`src/rtl/io_arbiter.sv`:
```
// rtl/io_arbiter.sv - two-master round-robin arbiter and command sequencer in front of io_space
module io_arbiter #(
    parameter int RAM_DEPTH = 14
) (
    input  logic                 CLK,
    input  logic                 RESET,
    input  logic                 M0_REQ,
    input  logic                 M0_WE,
    input  logic                 M0_RE,
    input  logic                 M0_KILL,
    input  logic [RAM_DEPTH-1:0] M0_ADDR,
    input  logic [31:0]          M0_WD,
    output logic                 M0_ACK,
    output logic [31:0]          M0_RD,
    input  logic                 M1_REQ,
    input  logic                 M1_WE,
    input  logic                 M1_RE,
    input  logic [RAM_DEPTH-1:0] M1_ADDR,
    input  logic [31:0]          M1_WD,
    output logic                 M1_ACK,
    output logic [31:0]          M1_RD,
    output logic                 IO_REQ,
    output logic                 IO_DBE,
    output logic                 IO_WE,
    output logic                 IO_RE,
    output logic [RAM_DEPTH-1:0] IO_ADDR,
    output logic [31:0]          IO_WD,
    input  logic [31:0]          IO_RD,
    output logic                 BUSY
);

    typedef enum logic [1:0] {
        S_IDLE  = 2'd0,
        S_ISSUE = 2'd1,
        S_WAIT  = 2'd2
    } state_t;

    state_t                 state_q, state_d;
    logic                   last_grant_q, last_grant_d;
    logic                   winner_q, winner_d;
    logic                   cmd_we_q, cmd_we_d;
    logic                   cmd_re_q, cmd_re_d;
    logic [RAM_DEPTH-1:0]   cmd_addr_q, cmd_addr_d;
    logic [31:0]            cmd_wd_q, cmd_wd_d;
    logic                   grant;

    always_ff @(posedge CLK) begin
        if (RESET) begin
            state_q      <= S_IDLE;
            last_grant_q <= 1'b1;
            winner_q     <= 1'b0;
            cmd_we_q     <= 1'b0;
            cmd_re_q     <= 1'b0;
            cmd_addr_q   <= '0;
            cmd_wd_q     <= '0;
        end else begin
            state_q      <= state_d;
            last_grant_q <= last_grant_d;
            winner_q     <= winner_d;
            cmd_we_q     <= cmd_we_d;
            cmd_re_q     <= cmd_re_d;
            cmd_addr_q   <= cmd_addr_d;
            cmd_wd_q     <= cmd_wd_d;
        end
    end

    always_comb begin
        state_d      = state_q;
        last_grant_d = last_grant_q;
        winner_d     = winner_q;
        cmd_we_d     = cmd_we_q;
        cmd_re_d     = cmd_re_q;
        cmd_addr_d   = cmd_addr_q;
        cmd_wd_d     = cmd_wd_q;
        // On a tie the master that did not win last time gets the channel.
        grant        = (M0_REQ && M1_REQ) ? ~last_grant_q : M1_REQ;

        IO_REQ  = 1'b0;
        IO_DBE  = 1'b0;
        IO_WE   = 1'b0;
        IO_RE   = 1'b0;
        IO_ADDR = cmd_addr_q;
        IO_WD   = cmd_wd_q;
        M0_ACK  = 1'b0;
        M1_ACK  = 1'b0;
        M0_RD   = '0;
        M1_RD   = '0;
        BUSY    = (state_q != S_IDLE);

        case (state_q)
            S_IDLE: begin
                if (M0_REQ || M1_REQ) begin
                    state_d      = S_ISSUE;
                    winner_d     = grant;
                    last_grant_d = grant;
                    cmd_we_d     = grant ? M1_WE   : M0_WE;
                    cmd_re_d     = grant ? M1_RE   : M0_RE;
                    cmd_addr_d   = grant ? M1_ADDR : M0_ADDR;
                    cmd_wd_d     = grant ? M1_WD   : M0_WD;
                end
            end
            S_ISSUE: begin
                state_d = S_WAIT;
                IO_REQ  = 1'b1;
                IO_WE   = cmd_we_q;
                IO_RE   = cmd_re_q;
                // A CPU pipeline flush in this cycle cancels the access inside io_space.
                IO_DBE  = ~winner_q & M0_KILL;
            end
            S_WAIT: begin
                state_d = S_IDLE;
                if (winner_q) begin
                    M1_ACK = 1'b1;
                    M1_RD  = IO_RD;
                end else begin
                    M0_ACK = 1'b1;
                    M0_RD  = IO_RD;
                end
            end
            default: state_d = S_IDLE;
        endcase
    end

endmodule

```
`config.mk`:
```
export PLATFORM = asap7
export DESIGN_NAME = io_arbiter
export DESIGN_NICKNAME = d
export VERILOG_FILES = /design/src/rtl/io_arbiter.sv
export SDC_FILE = /design/constraint.sdc
export NUM_CORES = 1
export LEC_CHECK = 0
export BUFFER_PORTS_ARGS = -buffer_cell BUFx2_ASAP7_75t_R
export CORE_ASPECT_RATIO = 0.6
export CORE_MARGIN = 3
export CORE_UTILIZATION = 39
export CORNER = BC
export DETAILED_ROUTE_END_ITERATION = 10
export PLACE_DENSITY = 0.8
export REMOVE_ABC_BUFFERS = 1
export SYNTH_ARGS = -nofsm -noshare
export SYNTH_HDL_FRONTEND = slang
export SYNTH_SLANG_ARGS = --single-unit
```
`constraint.sdc`:
```
# times in ps, capacitances in fF
create_clock -name CLK -period 170 [get_ports CLK]
set_clock_uncertainty 5 [all_clocks]
set_input_delay 25.5 -clock CLK [delete_from_list [all_inputs] [get_ports CLK]]
set_output_delay 25.5 -clock CLK [all_outputs]
set_load 5 [all_outputs]
```
==> Yosys cells after proc, flatten, opt, wreduce, memory -nomap -nowiden <==
Index checks and enable logic that the tools add are counted.
{ "op_classes": {"eq_ne": 3, "bitwise_logic": 3, "reduce_logical": 5, "n_mux": 19} }
{ "op_table": {"columns": ["cell", "n"], "rows": [
  ["$mux W32", 5],
  ["$mux W14", 1],
  ["$mux W1", 11],
  ["$pmux W2 S2", 1],
  ["$eq A2 B1 Y1 const B", 1],
  ["$eq A2 B2 Y1 const B", 1],
  ["$logic_not A2 Y1", 1],
  ["$mux W2", 1],
  ["$ne A2 B2 Y1 const B", 1],
  ["$not A1 Y1", 2],
  ["$reduce_and A2 Y1", 1],
  ["$reduce_bool A2 Y1", 1],
  ["$and A1 B1 Y1", 1],
  ["$logic_and A1 B1 Y1", 1],
  ["$logic_or A1 B1 Y1", 1]
]} }
{ "totals": {"reg_bits": 52, "word_cells": 37, "output_inout_bits": 117, "in_bits": 133} }

==> Depth between registers and ports, before layout <==
{ "logic_depth": {"word_depth": 3, "mapped_depth": 6, "mapped_depth_nobuf": 4} }

==> Least setup slack after synthesis <==
Ideal clock, no wire load.
{ "synth_timing": {"path_type": "reg-to-output", "start": "reg state_q[1]", "end": "out M0_RD[13]", "arrival_time_ps": 143.9, "n_path_buf": 1, "t_required_ps": 139.5, "setup_slack_ps": -4.4, "stages_incl_launch_ff": 5, "path_cell_list": "DFFHQNx1 -> INVx1 -> AND3x1 -> BUFx2 -> AND2x2"} }
{ "synth_via": {"elab_chain_cells": 2} }
{ "synth_rtl": {"columns": ["item", "line", "text"], "rows": [
  ["from (decl)", "38", "state_t state_q, state_d;"],
  ["from (signal assigned)", "57", "state_q <= state_d;"],
  ["$eq A2 B2 Y1", "90", "case (state_q)"],
  ["$mux W32", "90", null],
  ["to (decl)", "14", "output logic [31:0] M0_RD,"]
]} }
Every way passes these cells.

==> Worst setup path after layout <==
{ "layout_timing": {"start": "reg winner_q", "end": "out M1_RD[18]"} }
{ "layout_via": {"elab_chain_cells": 2} }
{ "layout_rtl": {"columns": ["item", "line", "text"], "rows": [
  ["from (decl)", "40", "logic winner_q, winner_d;"],
  ["from (signal assigned)", "59", "winner_q <= winner_d;"],
  ["$mux W32", "112", "if (winner_q) begin"],
  ["$mux W32", "90", null],
  ["to (decl)", "21", "output logic [31:0] M1_RD,"]
]} }
Every way passes these cells.

==> reports/qor.csv <==
stage,metric,value,unit
finish,antenna cells,0,
setup_path,CP top delay family,flip-flops,
die,total core area,113,sq um
outcome,failing checks,negative setup slack,
timing,Slew @ Worst Pin,61.7,ps
synth,"area leader, netlist",DFFHQNx1,
power,Pwr Density,20900,nW/um^2
die,I/O pin cnt,250,
routing,Vias/cell,6.40,
finish,Final #Nets,829,
die,die width,20.0,um
synth,YS warnings,1,
worst_hold_path,Hold Path Class,primary input to register,
timing,Fin Setup TNS,-3080,ps
setup_path,CP Buf/Inv Count,3,
timing,final hold vios,0,
timing,slack of the critical path,-37.7,ps
routing,Post-DRT Antenna Nets,0,
setup_path,Reg-to-Reg Start,state_q[0]$_SDFFE_PP0P_,
synth,Mapped Area,45.7,sq um
routing,WL/cell,3.02,um
synth,register bit total from synthesis,52,
place,Placement Cell Area,65.2,sq um
clocking,H-tree levels,2,
finish,fin util,0.675,
setup_path,most frequent CP cell,BUFx6f,
grt,first-pass GRT wire length,3.04,mm
clocking,clock slew at reported path FFs,24,ps
setup_path,worst flop-to-flop path endpoint,cmd_re_q$_SDFFE_PP0P_,
power,VDD IR-drop max,10300,uV
synth,cell count after synthesis,412,
synth,register area share after synthesis,0.332,
die,Die H,14.4,um
die,Row Count,30,
finish,final design area excluding fillers,76.1,sq um
setup_path,critical path's slowest cell,DFFHQNx1,
setup_path,worst path arrival time,177,ps
setup_path,crit path launch,winner_q$_SDFFE_PP0P_,
setup_path,Crit path required time,140,ps
routing,Starting DRT DRC Count,92,
power,P_leak,57.9,nW
outcome,status,finished with violations,
place,Placer Congestion,0.544,
setup_path,type of origin of the critical path,register,
routing,Pre-antenna DRT Iters,4,
place,hpwl dp,1.71,mm
clocking,clock root buffer,BUFx4,
finish,share of cells above drive strength 1,0.772,
grt,pin count of the biggest net entering global routing,42,
timing,max-slew violations,0,
setup_path,kind of critical path,register to output pin,
setup_path,crit end category,output pin,
clocking,clock latency on the worst-skew pair,43,ps
routing,via count,4848,
routing,M2 Routed Length,717,um
clocking,clock sink count,52,
finish,Syn-to-layout area delta,66.7,%
setup_path,path depth of the worst reg2reg path,7,
synth,"Avg Cell Area, Syn",0.111,sq um
timing,Slew HR,0.807,
routing,M3 wire length,864,um
routing,drt drc,0,
synth,share of the synthesized area in the top cell type,0.332,
timing,Tcrit/Tclk final,1.22,
synth,Unique masters post-synth,14,
place,Setup WS pre-CTS,5.27,ps
setup_path,CP max stage delay,46,ps
clocking,TritonCTS clock tree,done,
die,die area,287,sq um
die,Initial Utilization,0.405,
timing,fmax,4.81,GHz
timing,unrepaired setup endpoints after global routing,yes,
place,PortBufs,249,
timing,Tmin final,208,ps
grt,number of global-route vias before repair,4525,
synth,Area contributors post-synth,"DFFHQNx1, AND2x2, OA21x2",
setup_path,Worst Setup EP,M1_RD[18],
setup_path,CP Depth,5,
routing,WL M4,494,um
job,Max-Cap Viols,0,
routing,routed wire length,2.29,mm
grt,All-Layer GR Usage,0.0870,
timing,Finish-stage setup viols,121,
clocking,CTS max path bufs,2,
setup_path,worst-path maximum fanout,10,
setup_path,worst reg2reg setup slack,-17,ps
setup_path,crit-path cells,INVx1 > AND3x4 > BUFx6f > AND2x2 > BUFx6f,
clocking,Num CTS Buffers,5,
grt,total grt overflow,0,
-- cells in the mapped netlist (all sizes together) --
| master | number |
|---|---|
| OA21 | 93 |
| NOR2 | 3 |
| AND2 | 114 |
| AND3 | 4 |
| AO21 | 53 |
| BUF | 32 |
| OA211 | 3 |
| DFFHQN | 52 |
| INV | 54 |
| NAND2 | 4 |
-- repair_timing --
item | 4_1_cts | 5_1_grt
cloned | 3 | 10
resized for setup | 206 | 36
hold endpoints to repair | 1 | 14
setup buffers | 1 | 7
pin swaps | 2 | 4
setup endpoints to repair | 70 | 112
hold buffers | 1 | 21
-- flip-flops by register name (all words and copies together), names as in the netlist --
register	count
IO_WD	32
IO_ADDR	14
state_q	2
cmd_re_q	1
cmd_we_q	1
last_grant_q	1
winner_q	1
-- through the flow --
step	total power [mW]	hold WS [ps]	cells
2_1_floorplan	0.991	34.4	380
3_5_place_dp	1.19	43.9	706
3_3_place_gp	1.18	42.9	706
6_report	1.59	1.48	757
5_1_grt	1.64	0.158	757
4_1_cts	1.53	0.384	719
-- worst min-delay path: cells and delay by family --
kind	cells	cell delay, ps
AOI/OAI and AO/OA	2	29
buffers and inverters	1	10
-- area by class of cell --
class	instances	area, sq um
multi-input cells	275	26.2
clock buffers	8	1.14
fillers	524	36.7
well taps	60	1.75
repair buffers	308	29.4
inverters	54	2.42
flip-flops and latches	52	15.2
-- logic make-up (layout without fill, tap and decap cells) --
kind of cell,after synthesis,count (layout),synth area share
compound gates,149,150,0.317
simple gates,125,125,0.241
flops,52,52,0.332
buf+inv,86,370,0.110
-- power breakdown --
| part | switching, mW | internal (mW) | total [mW] |
|---|---|---|---|
| logic | 0.339 | 0.376 | 0.714 |
| registers | 0.0194 | 0.533 | 0.553 |
| clock network | 0.154 | 0.171 | 0.325 |
-- routing by layer --
layer  vias to the layer above  GRT usage
M7                           -          0
M6                           2          0
M5                           2     0.0501
M4                         122      0.101
M3                         426      0.137
M2                        2420      0.149
M1                        1876          -
-- worst min path at each step --
| stage | start | to | slack, ps | cells after the start |
|---|---|---|---|---|
| CTS | M0_WD[26] | IO_WD[26]$_SDFFE_PP0P_ | 0.4 | 3 |
| finish | M1_ADDR[8] | IO_ADDR[8]$_SDFFE_PP0P_ | 1 | 3 |
| detailed placement | last_grant_q$_SDFFE_PP1P_ | last_grant_q$_SDFFE_PP1P_ | 44 | 2 |
| global placement | last_grant_q$_SDFFE_PP1P_ | last_grant_q$_SDFFE_PP1P_ | 43 | 2 |
| floorplan | RESET | last_grant_q$_SDFFE_PP1P_ | 34 | 2 |
| global route | M1_WD[11] | IO_WD[11]$_SDFFE_PP0P_ | 0.2 | 3 |
-- layout by cell type, fill, tap and decap left out --
cell type  count
NAND2x2        2
BUFx2        201
BUFx12f        2
BUFx4f         3
OA21x2        93
NOR2x2         2
INVx1         51
BUFx6f        85
AND2x4         4
AND3x1         2
DFFHQNx1      51
AND2x2       110
AO21x2         1
NAND2x1        2
OA211x2        4
INVx2          2
INVx3          1
AND3x4         2
NOR2x1         1
DFFHQNx2       1
BUFx3         19
BUFx4          5
AO21x1        52
BUFx24         1
Note: power is estimated with default switching activity, not from simulation.
